The PDK used here is IHP SG13G2 with a modified .lib file: the timing, capacitance and power values were changed, while the .lef, .gds and wire RC files are unchanged. All results below are for the modified .lib, and differ from what the original PDK gives.

`src/rtl/alu_pkg.sv`:
```
// Shared ALU definitions: FSM state encoding and default datapath width.
package alu_pkg;

    localparam int unsigned ALU_W = 4;

    typedef enum logic [1:0] {
        ST_IDLE  = 2'd0,
        ST_SHIFT = 2'd1,
        ST_DONE  = 2'd2
    } state_t;

endpackage

```
`src/rtl/serial_half_adder_bit.sv`:
```
// One-bit half adder used to ripple the +1 through the operand serially.
module serial_half_adder_bit (
    input  logic a,
    input  logic cin,
    output logic s,
    output logic cout
);

    assign s    = a ^ cin;
    assign cout = a & cin;

endmodule

```
`src/rtl/serial_negate_unit.sv`:
```
// Bit-serial +1 on a one's-complement word, producing the two's-complement negation.
// Optional macro SERIAL_NEGATE_EARLY_TERM_EN: finish as soon as the carry dies out.
module serial_negate_unit
    import alu_pkg::*;
#(
    parameter int unsigned WIDTH = ALU_W
) (
    input  logic             clk,
    input  logic             rst,
    input  logic             start,
    input  logic [WIDTH-1:0] inp,
    output logic             busy,
    output logic             done,
    output logic [WIDTH-1:0] op,
    output logic             cout,
    output logic             ovf
);

    localparam int unsigned CNT_W = $clog2(WIDTH);

    state_t             r_state;
    state_t             w_next_state;
    logic [WIDTH-1:0]   r_src;
    logic [WIDTH-1:0]   r_res;
    logic               r_carry;
    logic [CNT_W-1:0]   r_cnt;
    logic               r_busy;
    logic               r_done;
    logic [WIDTH-1:0]   r_op;
    logic               r_cout;
    logic               r_ovf;

    logic               w_ha_s;
    logic               w_ha_cout;
    logic               w_last;
    logic               w_accept;
    logic               w_finish;
    logic [WIDTH-1:0]   w_res_nxt;

    serial_half_adder_bit u_ha (
        .a    (r_src[r_cnt]),
        .cin  (r_carry),
        .s    (w_ha_s),
        .cout (w_ha_cout)
    );

    // Final SHIFT step: last bit reached, or (early-term build) carry no longer propagates.
`ifdef SERIAL_NEGATE_EARLY_TERM_EN
    assign w_last = (r_cnt == CNT_W'(WIDTH - 1)) || !w_ha_cout;
`else
    assign w_last = (r_cnt == CNT_W'(WIDTH - 1));
`endif

    always_ff @(posedge clk) begin
        if (rst) begin
            r_state <= ST_IDLE;
        end else begin
            r_state <= w_next_state;
        end
    end

    always_comb begin
        w_next_state = r_state;
        case (r_state)
            ST_IDLE:  if (start) w_next_state = ST_SHIFT;
            ST_SHIFT: if (w_last) w_next_state = ST_DONE;
            ST_DONE:  w_next_state = start ? ST_SHIFT : ST_IDLE;
            default:  w_next_state = ST_IDLE;
        endcase
    end

    always_comb begin
        w_accept  = start && ((r_state == ST_IDLE) || (r_state == ST_DONE));
        w_finish  = (r_state == ST_SHIFT) && w_last;
        w_res_nxt = r_res;
        if (r_state == ST_SHIFT) begin
            w_res_nxt[r_cnt] = w_ha_s;
`ifdef SERIAL_NEGATE_EARLY_TERM_EN
            // With the carry gone, the remaining upper bits pass through unchanged.
            if (!w_ha_cout) begin
                for (int unsigned i = 0; i < WIDTH; i++) begin
                    if (CNT_W'(i) > r_cnt) w_res_nxt[i] = r_src[i];
                end
            end
`endif
        end
    end

    always_ff @(posedge clk) begin
        if (rst) begin
            r_src   <= '0;
            r_res   <= '0;
            r_carry <= 1'b0;
            r_cnt   <= '0;
            r_busy  <= 1'b0;
            r_done  <= 1'b0;
            r_op    <= '0;
            r_cout  <= 1'b0;
            r_ovf   <= 1'b0;
        end else begin
            r_busy <= (w_next_state == ST_SHIFT);
            r_done <= w_finish;
            if (w_accept) begin
                r_src   <= inp;
                r_carry <= 1'b1;
                r_cnt   <= '0;
            end else if (r_state == ST_SHIFT) begin
                r_res   <= w_res_nxt;
                r_carry <= w_ha_cout;
                r_cnt   <= r_cnt + CNT_W'(1);
            end
            // Flags are captured together with the result on DONE entry.
            if (w_finish) begin
                r_op   <= w_res_nxt;
                r_cout <= w_ha_cout;
                r_ovf  <= ~r_src[WIDTH-1] & w_res_nxt[WIDTH-1];
            end
        end
    end

    assign busy = r_busy;
    assign done = r_done;
    assign op   = r_op;
    assign cout = r_cout;
    assign ovf  = r_ovf;

endmodule

```
`config.mk`:
```
export PLATFORM = ihp-sg13g2
export DESIGN_NAME = serial_negate_unit
export DESIGN_NICKNAME = d
export VERILOG_FILES = /design/src/rtl/alu_pkg.sv /design/src/rtl/serial_half_adder_bit.sv /design/src/rtl/serial_negate_unit.sv
export SDC_FILE = /design/constraint.sdc
export NUM_CORES = 1
export LEC_CHECK = 0
export BUFFER_PORTS_ARGS = -buffer_cell sg13g2_buf_1
export CORE_MARGIN = 20
export CORE_UTILIZATION = 40
export CTS_CLUSTER_DIAMETER = 100
export DETAILED_ROUTE_END_ITERATION = 10
export LIB_FILES = /design/modified/sg13g2_stdcell_typ_1p20V_25C.lib
export SYNTH_ARGS = -nofsm -noshare
export SYNTH_HDL_FRONTEND = slang
export SYNTH_SLANG_ARGS = --single-unit
```
`constraint.sdc`:
```
create_clock -name clk -period 1.1 [get_ports clk]
set_clock_uncertainty 0.1 [all_clocks]
set_input_delay 0.165 -clock clk [delete_from_list [all_inputs] [get_ports clk]]
set_output_delay 0.165 -clock clk [all_outputs]
set_load 0.03 [all_outputs]
```
`ihp-sg13g2_excerpts/config.mk`:
```
# Excerpt of ihp-sg13g2/config.mk
# A value set with ?= is a default, which the design's own settings replace.
export DONT_USE_CELLS += \
sg13g2_lgcp_1 \
sg13g2_sighold \
sg13g2_slgcp_1 \
sg13g2_dfrbp_2
export IO_PLACER_V ?= Metal2
export IO_PLACER_H ?= Metal3
export CORE_MARGIN ?= 17.5
export PLACE_DENSITY ?= 0.65
export MIN_ROUTING_LAYER    ?= Metal2
export MAX_ROUTING_LAYER    ?= Metal5
```
`ihp-sg13g2_excerpts/tech.lef`:
```
# Excerpt of ihp-sg13g2/lef/sg13g2_tech.lef
LAYER Metal1
  TYPE ROUTING ;
  DIRECTION HORIZONTAL ;
  PITCH 0.42 ;
  WIDTH 0.16 ;
END Metal1
LAYER Metal2
  TYPE ROUTING ;
  DIRECTION VERTICAL ;
  PITCH 0.48 ;
  WIDTH 0.20 ;
END Metal2
LAYER Metal3
  TYPE ROUTING ;
  DIRECTION HORIZONTAL ;
  PITCH 0.42 ;
  WIDTH 0.20 ;
END Metal3
LAYER Metal4
  TYPE ROUTING ;
  DIRECTION VERTICAL ;
  PITCH 0.48 ;
  WIDTH 0.20 ;
END Metal4
LAYER Metal5
  TYPE ROUTING ;
  DIRECTION HORIZONTAL ;
  PITCH 0.42 ;
  WIDTH 0.20 ;
END Metal5
# Excerpt of ihp-sg13g2/lef/sg13g2_stdcell.lef
SITE CoreSite
  CLASS CORE ;
  SIZE 0.48 BY 3.78 ;
END CoreSite
```
`ihp-sg13g2_excerpts/setRC.tcl`:
```
# Excerpt of ihp-sg13g2/setRC.tcl
# kohm/um and pF/um, for estimates until the routed wires are extracted.
set_layer_rc -layer Metal2 -resistance 2.53519E-03 -capacitance 1.69121E-04
set_layer_rc -layer Metal3 -resistance 1.54329E-03 -capacitance 1.82832E-04
set_layer_rc -layer Metal4 -resistance 6.31424E-04 -capacitance 1.66454E-04
set_layer_rc -layer Metal5 -resistance 6.84051E-04 -capacitance 8.57431E-05
set_wire_rc -signal -resistance 2.07259E-03 -capacitance 1.73072E-04
set_wire_rc -clock -resistance 2.48603E-03 -capacitance 1.44812E-04
```
`ihp-sg13g2_excerpts/modified/cells.lib`:
```
/* modified .lib (not the original values) */
/* Excerpt of the modified library that the flow read. It holds, for a selection of cell families,
   the type with the most instances after synthesis of run 1. It also covers part of the worst setup
   path after layout of run 1. Some of that path's arcs have their delay table, with only the index
   points near the path's slews and loads. Of an arc's conditions, only those that set its delay on
   the path are kept. Further tables are examples, with their first few index points only.
   Everything else is left out. */
/* /design/modified/sg13g2_stdcell_typ_1p20V_25C.lib (modified) */
library (sg13g2_stdcell_typ_1p20V_25C) {
  delay_model : table_lookup;
  capacitive_load_unit (1,pf);
  leakage_power_unit : "1pW";
  time_unit : "1ns";
  voltage_unit : "1V";
  input_threshold_pct_fall : 50;
  input_threshold_pct_rise : 50;
  nom_voltage : 1.2;
  output_threshold_pct_fall : 50;
  output_threshold_pct_rise : 50;
  slew_lower_threshold_pct_fall : 20;
  slew_lower_threshold_pct_rise : 20;
  slew_upper_threshold_pct_fall : 80;
  slew_upper_threshold_pct_rise : 80;
  power_lut_template (POWER_7x7ds1) {
    variable_1 : input_transition_time;
    variable_2 : total_output_net_capacitance;
  }
  lu_table_template (TIMING_DELAY_7x7ds1) {
    variable_1 : input_net_transition;
    variable_2 : total_output_net_capacitance;
  }
  power_lut_template (passive_POWER_7x1ds1) {
    variable_1 : input_transition_time;
  }
  cell (sg13g2_a21oi_1) {
    area : 9.072;
    cell_leakage_power : 66.3967;
    pin (Y) {
      direction : "output";
      function : "!((A1*A2)+B1)";
      max_capacitance : 0.3;
      timing () {
        related_pin : "A1";
        timing_sense : negative_unate;
        timing_type : combinational;
        cell_rise (TIMING_DELAY_7x7ds1) {
          index_1 ("0.0186, 0.0966");
          index_2 ("0.001, 0.0234, 0.039");
          values ( \
            "0.0497248, 0.189425, 0.28486", \
            "0.0770067, 0.223832, 0.319716" \
          );
        }
      }
      internal_power () {
        related_pin : "B1";
        rise_power (POWER_7x7ds1) {
          index_1 ("0.0186, 0.0966, 0.174");
          index_2 ("0.001, 0.0234");
          values ( \
            "0.00227092, 0.00272402", \
            "0.00221073, 0.00247201", \
            "0.00236667, 0.00239449" \
          );
        }
      }
    }
    pin (A1) {
      direction : "input";
      capacitance : 0.00346601;
    }
    pin (A2) {
      direction : "input";
      capacitance : 0.00350691;
    }
    pin (B1) {
      direction : "input";
      capacitance : 0.00331003;
    }
  }
  cell (sg13g2_and2_1) {
    area : 9.072;
    cell_leakage_power : 70.1811;
    pin (X) {
      direction : "output";
      function : "(A*B)";
      max_capacitance : 0.3;
      timing () {
        related_pin : "B";
        timing_sense : positive_unate;
        timing_type : combinational;
        cell_rise (TIMING_DELAY_7x7ds1) {
          index_1 ("0.0186, 0.0966");
          index_2 ("0.001, 0.0234");
          values ( \
            "0.0807854, 0.159266", \
            "0.116031, 0.195412" \
          );
        }
      }
    }
    pin (A) {
      direction : "input";
      capacitance : 0.00345788;
    }
    pin (B) {
      direction : "input";
      capacitance : 0.00344912;
    }
  }
  cell (sg13g2_buf_8) {
    area : 23.5872;
    cell_leakage_power : 360.199;
    pin (X) {
      direction : "output";
      function : "A";
      max_capacitance : 2.4;
      timing () {
        related_pin : "A";
        timing_sense : positive_unate;
        timing_type : combinational;
        cell_rise (TIMING_DELAY_7x7ds1) {
          index_1 ("0.0186, 0.0966, 0.174");
          index_2 ("0.001, 0.1872, 0.312");
          values ( \
            "0.0676032, 0.15574, 0.208819", \
            "0.113351, 0.202911, 0.25581", \
            "0.143114, 0.23505, 0.287835" \
          );
        }
      }
    }
    pin (A) {
      direction : "input";
      capacitance : 0.00856578;
    }
  }
  cell (sg13g2_dfrbpq_1) {
    area : 48.9888;
    cell_leakage_power : 464.57;
    pin (Q) {
      direction : "output";
      function : "IQ";
      max_capacitance : 0.3;
    }
    pin (CLK) {
      direction : "input";
      capacitance : 0.00379446;
      internal_power () {
        rise_power (passive_POWER_7x1ds1) {
          index_1 ("0.0186, 0.0966, 0.174");
          values ( \
            "0.00916884, 0.00884821, 0.00887013" \
          );
        }
      }
    }
    pin (D) {
      direction : "input";
      capacitance : 0.00194488;
    }
    pin (RESET_B) {
      direction : "input";
      capacitance : 0.00696872;
    }
    ff (IQ,IQN) {
      clear : "RESET_B'";
      clocked_on : "CLK";
      next_state : "D";
    }
  }
  cell (sg13g2_dfrbpq_2) {
    area : 50.8032;
    pin (Q) {
      direction : "output";
      function : "IQ";
      max_capacitance : 0.6;
      timing () {
        related_pin : "CLK";
        timing_sense : non_unate;
        timing_type : rising_edge;
        cell_rise (TIMING_DELAY_7x7ds1) {
          index_1 ("0.0186, 0.0966");
          index_2 ("0.001, 0.0468, 0.078");
          values ( \
            "0.177528, 0.2536, 0.299772", \
            "0.21733, 0.293392, 0.33953" \
          );
        }
      }
    }
    pin (CLK) {
      direction : "input";
      capacitance : 0.00380731;
    }
    pin (D) {
      direction : "input";
      capacitance : 0.00194989;
    }
    pin (RESET_B) {
      direction : "input";
      capacitance : 0.00702909;
    }
    ff (IQ,IQN) {
      clear : "RESET_B'";
      clocked_on : "CLK";
      next_state : "D";
    }
  }
  cell (sg13g2_inv_1) {
    area : 5.4432;
    cell_leakage_power : 34.0217;
    pin (Y) {
      direction : "output";
      function : "!(A)";
      max_capacitance : 0.3;
      timing () {
        related_pin : "A";
        timing_sense : negative_unate;
        timing_type : combinational;
        cell_rise (TIMING_DELAY_7x7ds1) {
          index_1 ("0.0186, 0.0966, 0.174");
          index_2 ("0.001, 0.0234, 0.039");
          values ( \
            "0.0217986, 0.0899907, 0.135825", \
            "0.0422234, 0.135022, 0.182683", \
            "0.0524269, 0.170692, 0.223911" \
          );
        }
      }
    }
    pin (A) {
      direction : "input";
      capacitance : 0.00332624;
    }
  }
  cell (sg13g2_mux2_1) {
    area : 18.144;
    pin (X) {
      direction : "output";
      function : "(!S*A0)+(S*A1)";
      max_capacitance : 0.3;
      timing () {
        related_pin : "A0";
        timing_sense : positive_unate;
        timing_type : combinational;
        cell_rise (TIMING_DELAY_7x7ds1) {
          index_1 ("0.0186, 0.0966");
          index_2 ("0.001, 0.0234");
          values ( \
            "0.093315, 0.176728", \
            "0.135262, 0.219067" \
          );
        }
      }
      timing () {
        related_pin : "S";
        timing_sense : negative_unate;
        timing_type : combinational;
        when : "(A0 * !A1)";
        cell_rise (TIMING_DELAY_7x7ds1) {
          index_1 ("0.0186, 0.0966");
          index_2 ("0.001, 0.0234");
          values ( \
            "0.138674, 0.221765", \
            "0.178636, 0.261851" \
          );
        }
      }
    }
    pin (A0) {
      direction : "input";
      capacitance : 0.00372594;
    }
    pin (A1) {
      direction : "input";
      capacitance : 0.00386538;
    }
    pin (S) {
      direction : "input";
      capacitance : 0.00676742;
    }
  }
  cell (sg13g2_mux2_2) {
    area : 19.9584;
    cell_leakage_power : 275.27;
    pin (X) {
      direction : "output";
      function : "(!S*A0)+(S*A1)";
      max_capacitance : 0.6;
      timing () {
        related_pin : "S";
        timing_sense : negative_unate;
        timing_type : combinational;
        when : "(A0 * !A1)";
        cell_fall (TIMING_DELAY_7x7ds1) {
          index_1 ("0.0186, 0.0966, 0.174");
          index_2 ("0.001, 0.0468");
          values ( \
            "0.191952, 0.286265", \
            "0.23198, 0.326596", \
            "0.257549, 0.351931" \
          );
        }
      }
    }
    pin (A0) {
      direction : "input";
      capacitance : 0.00371459;
    }
    pin (A1) {
      direction : "input";
      capacitance : 0.00385286;
    }
    pin (S) {
      direction : "input";
      capacitance : 0.00675652;
    }
  }
  cell (sg13g2_nand2_1) {
    area : 7.2576;
    cell_leakage_power : 45.4975;
    pin (Y) {
      direction : "output";
      function : "!(A*B)";
      max_capacitance : 0.3;
      timing () {
        related_pin : "A";
        timing_sense : negative_unate;
        timing_type : combinational;
        cell_rise (TIMING_DELAY_7x7ds1) {
          index_1 ("0.0186, 0.0966, 0.174");
          index_2 ("0.001, 0.0234, 0.039");
          values ( \
            "0.0240811, 0.0920719, 0.137902", \
            "0.0463279, 0.137284, 0.184748", \
            "0.0574301, 0.173106, 0.22624" \
          );
        }
      }
      internal_power () {
        related_pin : "B";
        rise_power (POWER_7x7ds1) {
          index_1 ("0.0186, 0.0966");
          index_2 ("0.001, 0.0234, 0.039");
          values ( \
            "0.00113171, 0.00121731, 0.00120299", \
            "0.0010432, 0.00113833, 0.00114134" \
          );
        }
      }
    }
    pin (A) {
      direction : "input";
      capacitance : 0.00282821;
    }
    pin (B) {
      direction : "input";
      capacitance : 0.00291856;
    }
  }
  cell (sg13g2_nor2b_1) {
    area : 9.072;
    cell_leakage_power : 105.509;
    pin (Y) {
      direction : "output";
      function : "!(A+!B_N)";
      max_capacitance : 0.3;
      timing () {
        related_pin : "A";
        timing_sense : negative_unate;
        timing_type : combinational;
        cell_rise (TIMING_DELAY_7x7ds1) {
          index_1 ("0.0186, 0.0966");
          index_2 ("0.001, 0.0234");
          values ( \
            "0.049804, 0.237004", \
            "0.0821383, 0.286738" \
          );
        }
      }
    }
    pin (A) {
      direction : "input";
      capacitance : 0.00330353;
    }
    pin (B_N) {
      direction : "input";
      capacitance : 0.0025605;
    }
  }
  cell (sg13g2_o21ai_1) {
    area : 9.072;
    cell_leakage_power : 63.32;
    pin (Y) {
      direction : "output";
      function : "!((A1+A2)*B1)";
      max_capacitance : 0.3;
      timing () {
        related_pin : "A1";
        timing_sense : negative_unate;
        timing_type : combinational;
        cell_rise (TIMING_DELAY_7x7ds1) {
          index_1 ("0.0186, 0.0966, 0.174");
          index_2 ("0.001, 0.0234, 0.039");
          values ( \
            "0.0728572, 0.243753, 0.360773", \
            "0.10393, 0.279075, 0.396402", \
            "0.124134, 0.309304, 0.427061" \
          );
        }
      }
    }
    pin (A1) {
      direction : "input";
      capacitance : 0.00313554;
    }
    pin (A2) {
      direction : "input";
      capacitance : 0.00310676;
    }
    pin (B1) {
      direction : "input";
      capacitance : 0.00298496;
    }
  }
  cell (sg13g2_or2_1) {
    area : 9.072;
    cell_leakage_power : 78.1286;
    pin (X) {
      direction : "output";
      function : "(A+B)";
      max_capacitance : 0.3;
      timing () {
        related_pin : "A";
        timing_sense : positive_unate;
        timing_type : combinational;
        cell_rise (TIMING_DELAY_7x7ds1) {
          index_1 ("0.0186, 0.0966");
          index_2 ("0.001, 0.0234");
          values ( \
            "0.0620034, 0.134575", \
            "0.102883, 0.176031" \
          );
        }
      }
    }
    pin (A) {
      direction : "input";
      capacitance : 0.00274031;
    }
    pin (B) {
      direction : "input";
      capacitance : 0.0025498;
    }
  }
  cell (sg13g2_tiehi) {
    area : 7.2576;
    cell_leakage_power : 36.001;
    pin (L_HI) {
      direction : "output";
      function : "1";
    }
  }
}
```
(results with the modified .lib)
Word level (Yosys, flattened, before mapping)
Cells that the tools add are included.
{ "word_totals": {"register_bits": 21, "out_inout_bits": 8, "inputBits": 7, "wordCells": 42} }
{ "classes": {"magnitude_cmp": 2, "n_bitwise": 5, "reduce_logical": 8, "addsub": 1, "mux": 12, "n_eq_ne": 4} }
{ "ops": {"columns": ["cell", "n"], "rows": [
  ["$pmux W2 S3", 1],
  ["$mux W1", 5],
  ["$bwmux W4", 1],
  ["$eq A2 B1 Y1 const B", 2],
  ["$eq A2 B2 Y1 const B", 2],
  ["$mux W2", 2],
  ["$mux W4", 1],
  ["$logic_and A1 B1 Y1", 3],
  ["$lt A2 B3 Y1 const B", 1],
  ["$add A2 B1 Y2 const B", 1],
  ["$and A1 B1 Y1", 2],
  ["$bmux W1 S2", 1],
  ["$demux W1 S2", 1],
  ["$ge A2 B1 Y1 const B", 1],
  ["$logic_not A2 Y1", 1],
  ["$not A1 Y1", 2],
  ["$reduce_and A2 Y1", 1],
  ["$reduce_bool A2 Y1", 1],
  ["$reduce_or A2 Y1", 1],
  ["$logic_or A1 B1 Y1", 1],
  ["$xor A1 B1 Y1", 1]
]} }

Longest topological paths before layout
Gate-level depths: netlist of run 1.
{ "logic_depth": {"ltp_word": 7, "mapped_depth": 5, "ltp_nobuf": 4} }

Hierarchy
Synthesis of run 1 repeated with hierarchy kept, for this count alone.
{ "unflattened": {"hier_cells": 92, "hier_area_um2": 1622.1} }
{ "modules_own_cells": {"columns": ["module", "cells_each", "n_inst", "area_per_inst_um2", "seq_area_each_um2"], "rows": [
  ["serial_negate_unit", 90, 1, 1598.5, 881.8],
  ["serial_half_adder_bit", 2, 1, 23.6, 0.0]
]} }

Worst setup path before layout of run 1
Ideal clock, no wire load.
{ "synth_timing": {"kind": "register to register", "startpoint": "register, netlist name busy", "endpoint": "register r_res[1]", "setup_time_ns": 0.125, "t_required_ns": 0.875, "stages_incl_launch_ff": 5, "path_buffers": 0, "arrival_ns": 1.073, "period_less_slack_ns": 1.298, "path_slack_ns": -0.198, "path_cell_list": "dfrbpq_1 nor2b_1 nand3b_1 mux2_1 and2_1"} }
{ "synth_rtl": {"columns": ["element", "line_no", "source"], "rows": [
  ["end signal, assigned", "serial_negate_unit.sv:108", "r_res <= w_res_nxt;"],
  ["end, declared", "serial_negate_unit.sv:24", "logic [WIDTH-1:0] r_res;"]
]} }

Worst setup path in the final report of run 1
{ "layout_timing": {"startpoint": "register r_cnt[1]", "endpoint": "register r_res[1]"} }
{ "layout_between": {"elab_chain_cells": 6, "elab_cells_between_ends": 10, "cone_classes": "order compare: 2; mux: 6; bitwise: 1; reduce/logical: 1"} }
{ "layout_rtl": {"columns": ["element", "line_no", "source"], "rows": [
  ["start, declared", "serial_negate_unit.sv:26", "logic [CNT_W-1:0] r_cnt;"],
  ["start signal, assigned", "serial_negate_unit.sv:110", "r_cnt <= r_cnt + CNT_W'(1);"],
  ["$lt A2 B3 Y1 (not written as such) or $ge A2 B1 Y1 (tied branches)", "serial_negate_unit.sv:77", "w_res_nxt[r_cnt] = w_ha_s;"],
  ["$logic_and A1 B1 Y1 (not written as such)", "serial_negate_unit.sv:77", null],
  ["$mux W1 (not written as such)", "serial_negate_unit.sv:77", null],
  ["$demux W1 S2", "serial_negate_unit.sv:77", null],
  ["$bwmux W4 *", "serial_negate_unit.sv:77", null],
  ["$mux W4 *", "serial_negate_unit.sv:76", "if (r_state == ST_SHIFT) begin"]
]} }
Mark *: on every way between the ends. The rest lies on a longest branch, timed or not. The select of a mux whose other input is x is not followed.
A chain may end at the register's enable or synchronous reset.

Cells and area after synthesis of run 1, for the excerpt's cell types
{ "synth_cell_usage": {"columns": ["cell", "n", "total_area_um2"], "rows": [
  ["nand2_1", 19, 137.9],
  ["dfrbpq_1", 18, 881.8],
  ["a21oi_1", 15, 136.1],
  ["mux2_2", 4, 79.8],
  ["mux2_1", 4, 72.6],
  ["and2_1", 3, 27.2],
  ["o21ai_1", 3, 27.2],
  ["buf_8", 2, 47.2],
  ["nor2b_1", 2, 18.1],
  ["or2_1", 2, 18.1],
  ["inv_1", 2, 10.9],
  ["tiehi", 1, 7.3],
  ["other types (8)", 17, 159.7],
  ["all cells", 92, 1623.9]
]} }

Cell delays on the worst setup path of the routed design of run 1
Extracted parasitics: loads include the wires, and delays are computed at the effective capacitance, not at the whole load.
{ "layout_launch": {"kind": "register to register", "launch_clk_at_ns": 0.2336} }
{ "layout_path_arcs": {"columns": ["cell", "pins", "edge_in_out", "input_wire_delay_ns", "input_slew_ns", "fanout", "output_load_pF", "cell_delay_ns", "out_arrival_ns"], "rows": [
  ["dfrbpq_2", "CLK->Q", "rise->rise", 0.0000, 0.0839, 4, 0.0250, 0.2507, 0.4843],
  ["mux2_2", "S->X", "rise->fall", 0.0002, 0.0661, 2, 0.0127, 0.2403, 0.7248],
  ["mux2_1", "S->X", "fall->rise", 0.0001, 0.0593, 3, 0.0157, 0.2141, 0.9390],
  ["mux2_1", "A0->X", "rise->rise", 0.0002, 0.0939, 1, 0.0044, 0.1467, 1.0859],
  ["and2_1", "B->X", "rise->rise", 0.0000, 0.0454, 1, 0.0050, 0.1068, 1.1927]
]} }
{ "layout_path_end": {"arrival_ns": 1.1928, "t_required_ns": 1.1094, "path_slack_ns": -0.0834} }

(results with the modified .lib)
==> reports/results.ini, run 1 <==
[power]
switching_share_pct=22.26
leakage_nw=72.71
power_density_nw_per_um2=529.0
vdd_ir_drop_max_v=0.004149
seq_power_share_pct=66.9
p_switching_mw=0.2538
combPwrFrac_pct=9.7
internal-power_mw=0.8863
clkPwrFrac_pct=23.4

[yosys]
synth_top_area_share_pct=54.30
synth_area_leader_cell=dfrbpq_1
syn_area_um2=1624
yosysWarnings=1
synthCells=92
ys_ff_latch=18
synthTopCellsByArea=dfrbpq_1 54%, nand2_1 8.5%, a21oi_1 8.4%, mux2_2 4.9%, mux2_1 4.5%
seq_area_frac_synth_pct=54.30
synth_cell_types=20
synth.avg_cell_area_um2=17.65

[timing]
timing_hold_violations_final=0
rsz0062_at_grt=true
timing.slew.headroom_pct=93.01
setup_viol=5
drv_slew=0
max_freq_mhz=845.0
finalCritPeriodShare_pct=107.6
fin_ws_ps=-83.43
fin_crit_ps=1183
tns_ps=-272.8
drv_fanout=0
tightest_slew_ps=175.1

[routing]
wl_mm=2.863
wire_per_inst_um=18.96
avgViaCountPerCell=5.132
via_count=775
drt-initial-drc-count=42
drc=0
ant_nets=0
dr.pass1.iters=4

[placed_design]
dp_hpwl_mm=2.211
io_buffers=14
gp_congestion=0.4968

[critical_path]
critPathMaxFanout=4
max_stage_delay_ps=250
worstSetupPathType=reg -> reg
worstPathCellList=mux2_2 > mux2_1 > mux2_1 > and2_1
cp_slowest_cell=dfrbpq_2
worstPathRequired_ps=1110
cp_common_cell=mux2_1
worstSetupEndpointType=register
arrival_ps=1190
startpoint_type=register

[status]
outcome=finished with violations
violations=setup timing

[die]
rows=16
boundaryPins=15
die_h_um=103.7
start_util_pct=42.38
fp.coreArea_um2=3832
die_area_um2=10760
die_width_um=103.7
taps=0

[final_layout]
fin_nets=157
fillers=227
final_common_cell=buf_1
drive_above_1_share_pct=23.18
n_antenna_cell=0
syn2layout_area_growth_pct=32.74
layout_common_cells=29 x buf_1, 18 x tiehi, 15 x nand2_1, 14 x dfrbpq_1, 13 x a21oi_1
fin_util_pct=56.25

[global_route]
grt_pass1_vias=831
grt_start_max_net_pins=8
grt_overflow=0
grt_first_pass_wirelength_mm=4.744
grt_antenna_before_repair=0
grt.total_usage_pct=3.994

[cts]
cts_buffers=5
cts.path.max_buffers=2
clock-root-buffer=buf_2
cts.sinks=18
tritoncts=done
h-tree-depth=2
clk_pin_slew_ps=80
clk_latency_ps=240

[job]
drv_cap=0

[worst_hold_path]
hp-class=in -> reg

path summary, 6_finish.rpt:
check	from	to	slack (ps)	cells after the start
max	r_cnt[1]	r_res[1]	-80	4
max reg2reg	r_cnt[1]	r_res[1]	-80	4
min	inp[2]	r_src[2]	10	3
min reg2reg	op[2]	op[2]	230	2
kinds of logic (layout without fill, tap and decap cells):
logic type / count (synthesis) / after routing / share of synthesized area (%)
buffers and inverters: 5 / 47 / 4.022
other: 1 / 18 / 0.4469
AOI/OAI and AO/OA: 18 / 18 / 10.06
DFF: 18 / 18 / 54.30
muxes: 8 / 8 / 9.385
and+or+nand+nor: 42 / 42 / 21.79
stage by stage:
step / setup slack, ps / power (mW) / cell area, um^2 / cells / hold slack, ps
finish: -83.43 / 1.140 / 2156 / 151 / 12.62
global route: -130.0 / 1.187 / 2156 / 151 / 0.02631
CTS: -66.22 / 1.138 / 2079 / 150 / 1.309
detailed placement: -65.60 / 0.8786 / 1945 / 138 / 213.0
global placement: -48.10 / 0.8748 / 1945 / 138 / 209.1
floorplan: -59.13 / 0.8534 / 1762 / 109 / 122.8
synthesized netlist by cell type, drive strengths merged:
cell type / count
nand2: 19
nor3: 2
dfrbpq: 18
nand3b: 2
nand2b: 6
o21ai: 3
tiehi: 1
or2: 2
and2: 3
nand3: 2
nand4: 1
a21oi: 15
nor2: 3
mux2: 8
buf: 3
nor2b: 2
inv: 2
critical path: cells and delay by family (launching register included):
kind / cells / cell delay (ps)
mux: 3 / 600
simple gates: 1 / 110
flops: 1 / 250
power by group through the flow:
stage	clock (mW)	sequential [mW]	combinational, mW
finish	0.267	0.763	0.110
detailed placement	0	0.778	0.100
CTS	0.274	0.761	0.103
floorplan	0	0.780	0.0737
global route	0.299	0.763	0.124
global placement	0	0.778	0.0972
flip-flops by register name, indices dropped and copies added (netlist names):
name	cells
r_carry	1
ovf	1
done	1
cout	1
busy	1
r_cnt	2
op	4
r_res	3
r_src	4
what timing repair did:
item	4_1_cts	5_1_grt
setup endpoints to repair	12	18
hold endpoints to repair	1	1
setup buffers	3	1
hold buffers	1	1
pin swaps	5	6
gates resized for setup	4	13
area by class of cell:
class | count | area (um^2) | area share [%]
multi-input combinational | 68 | 723.9 | 33.59
tie | 18 | 130.6 | 6.061
timing repair buffer | 37 | 319.3 | 14.81
inverter | 2 | 10.89 | 0.5050
clock buffer | 8 | 81.65 | 3.788
sequential | 18 | 889.1 | 41.25
layer usage:
metal / up-vias / global-route usage, % / wire (um)
Metal2: 343 / 10.26 / 1623
Metal4: 0 / 0 / 45
Metal3: 13 / 6.250 / 1193
Metal5: - / 0 / 0
Metal1: 419 / - / -
Note: power is estimated with default switching activity, not from simulation.
==> run 2: changes to the inputs <==
- CORE_AREA: default -> 20 20 83 86
- CORE_MARGIN: 20 -> default
- CORE_UTILIZATION: 40 -> default
- DIE_AREA: default -> 0 0 103 106
- PLACE_DENSITY: default -> 0.66
- SYNTH_HIERARCHICAL: default -> 1
(results with the modified .lib)
==> run 2 against run 1 <==
Net effect:
- clock power is 4% higher
- flip-flop and latch count stayed put
- first-iteration DRC count grew to 3.3 times the previous value
- register-to-register slack worse by 150 ps
- area after synthesis is 0.11% lower
- critical path type unchanged
- sequential power is 0.8% lower
- utilization is 0.58 points lower
- count of clock-buffer cells in the layout stayed put
- the flow still finishes with violations (setup timing)
==> reports/results.ini, run 2 <==
[timing]
whs_ps=102.1
drv_slew=0
setup_viol=8
tightest_slew_ps=249.2
finalCritPeriodShare_pct=121.4
drv_fanout=0
timing.slew.headroom_pct=90.06
rsz0062_at_grt=true
max_freq_mhz=749.1
fin_ws_ps=-235.0
fin_crit_ps=1335
timing_hold_violations_final=0

[critical_path]
critPathMaxFanout=5
regToRegSetupSlack_ps=-240
rr_worst_depth=5
startpoint_type=register
worstPathRequired_ps=1120
arrival_ps=1360
worstSetupPathType=reg -> reg
worstSetupEndpointType=register

[cts]
tritoncts=done
cts_buffers=5
cts.path.max_buffers=2
clock-root-buffer=buf_2
cts.sinks=18
clk_latency_ps=250
h-tree-depth=2
clk_pin_slew_ps=90

[global_route]
grt_busiest_layer=Metal2
metal3_usage_pct=5.958
grt_pass1_vias=865
grt_start_max_net_pins=9
grt_util_metal2_pct=11.59
grtUsagemetal4_pct=0.1839
grt_antenna_before_repair=0
grt_first_pass_wirelength_mm=4.946
grt_overflow=0
grt.total_usage_pct=4.210

[yosys]
ys_ff_latch=18
syn_area_um2=1622
synth_top_area_share_pct=54.36
synth_cell_types=22
synth_ff_type=dfrbpq_1
synth_common_cells=18 x dfrbpq_1, 16 x a21oi_1, 9 x nand2_1, 9 x o21ai_1, 7 x nand3_1
seq_area_frac_synth_pct=54.36
yosysWarnings=4
synth.avg_cell_area_um2=17.63
synthCells=92
synth_area_leader_cell=dfrbpq_1
synth.most_common_cell=dfrbpq_1
synthTopCellsByArea=dfrbpq_1 54%, a21oi_1 8.9%, o21ai_1 5.0%, buf_8 4.4%, nand2_1 4.0%

[power]
combPwrFrac_pct=9.6
power_density_nw_per_um2=544.5
switching_share_pct=23.20
clkPwrFrac_pct=24.2
seq_power_share_pct=66.2
p_switching_mw=0.2654
vdd_ir_drop_max_v=0.005145
leakage_nw=71.18
internal-power_mw=0.8785

[routing]
via_count=805
wl_mm=2.994
avgViaCountPerCell=5.227
ant_nets=0
drc=0
wire_per_inst_um=19.44
drt-initial-drc-count=139
dr.pass1.iters=4

[die]
die_area_um2=10920
rows=16
die_width_um=103
die_h_um=106
fp.coreArea_um2=3774
taps=0
boundaryPins=15
start_util_pct=42.98

[worst_hold_path]
hold_path_depth=2
hp-class=in -> reg

[placed_design]
gp_congestion=0.4882
preCtsSetupSlack_ps=-205.0
io_buffers=14
dp_hpwl_mm=2.171

[final_layout]
syn2layout_area_growth_pct=29.53
drive_above_1_share_pct=14.29
layout_common_cells=31 x buf_1, 18 x tiehi, 16 x a21oi_1, 16 x dfrbpq_1, 13 x buf_2
fin_nets=160
final_common_cell=buf_1
n_antenna_cell=0

[status]
violations=setup timing
outcome=finished with violations

[job]
drv_cap=0

-- run 2: per-stage QoR --
step | util [%] | TNS (ps) | instance area, um^2 | cells | power, mW
2_1_floorplan | - | -637.4 | 1747 | 109 | 0.8465
3_3_place_gp | 49.86 | -667.0 | 1882 | 135 | 0.8663
3_5_place_dp | 49.86 | -853.8 | 1882 | 135 | 0.8690
4_1_cts | 54.18 | -1018 | 2045 | 150 | 1.140
5_1_grt | 55.67 | -2155 | 2101 | 154 | 1.189
6_report | 55.67 | -1117 | 2101 | 154 | 1.144
-- run 2: kinds of logic after synthesis --
family	Yosys count	share of synthesized area, %
buffers and inverters	9	7.271
AND/OR/NAND/NOR	37	20.69
XOR/XNOR	1	0.8949
multiplexers	1	2.349
flip-flops	18	54.36
AO/OA/AOI/OAI	25	13.98
other	1	0.4474
-- run 2: per-layer routing --
metal   part of all wire (%)  wire [um]
Metal3                    41       1218
Metal4                   2.1         64
Metal5                     0          0
Metal2                    57       1711
-- run 2: power groups by stage --
stage | combinational [mW] | clock [mW] | sequential, mW
6_report | 0.110 | 0.277 | 0.757
5_1_grt | 0.123 | 0.307 | 0.758
4_1_cts | 0.102 | 0.281 | 0.757
3_5_place_dp | 0.0939 | 0 | 0.775
3_3_place_gp | 0.0912 | 0 | 0.775
2_1_floorplan | 0.0702 | 0 | 0.776
-- run 2: what timing repair did --
action,4_1_cts,5_1_grt
endpoints found under the setup margin,10,15
pin swaps,0,1
hold buffers,3,1
gates resized for setup,2,5
setup buffers,5,4
hold endpoints to repair,3,1
-- run 2: path summary, 6_finish.rpt --
kind	from	to
max	r_cnt[1]	op[3]
min	rst	busy
max reg2reg	r_cnt[1]	op[3]
min reg2reg	r_res[1]	op[1]
-- run 2: cell type report --
type,instances,area (um^2)
fill,217,1673
sequential,18,885.4
multi-input combinational,64,616.9
timing repair buffer,43,370.1
tie,18,130.6
clock buffer,8,81.65
inverter,3,16.33
-- run 2: critical path: stages (launching register included) --
cell      delay [ps]
dfrbpq_2         240
mux4_1           290
xor2_1           240
buf_1            170
nand3_1           80
a21oi_1           80
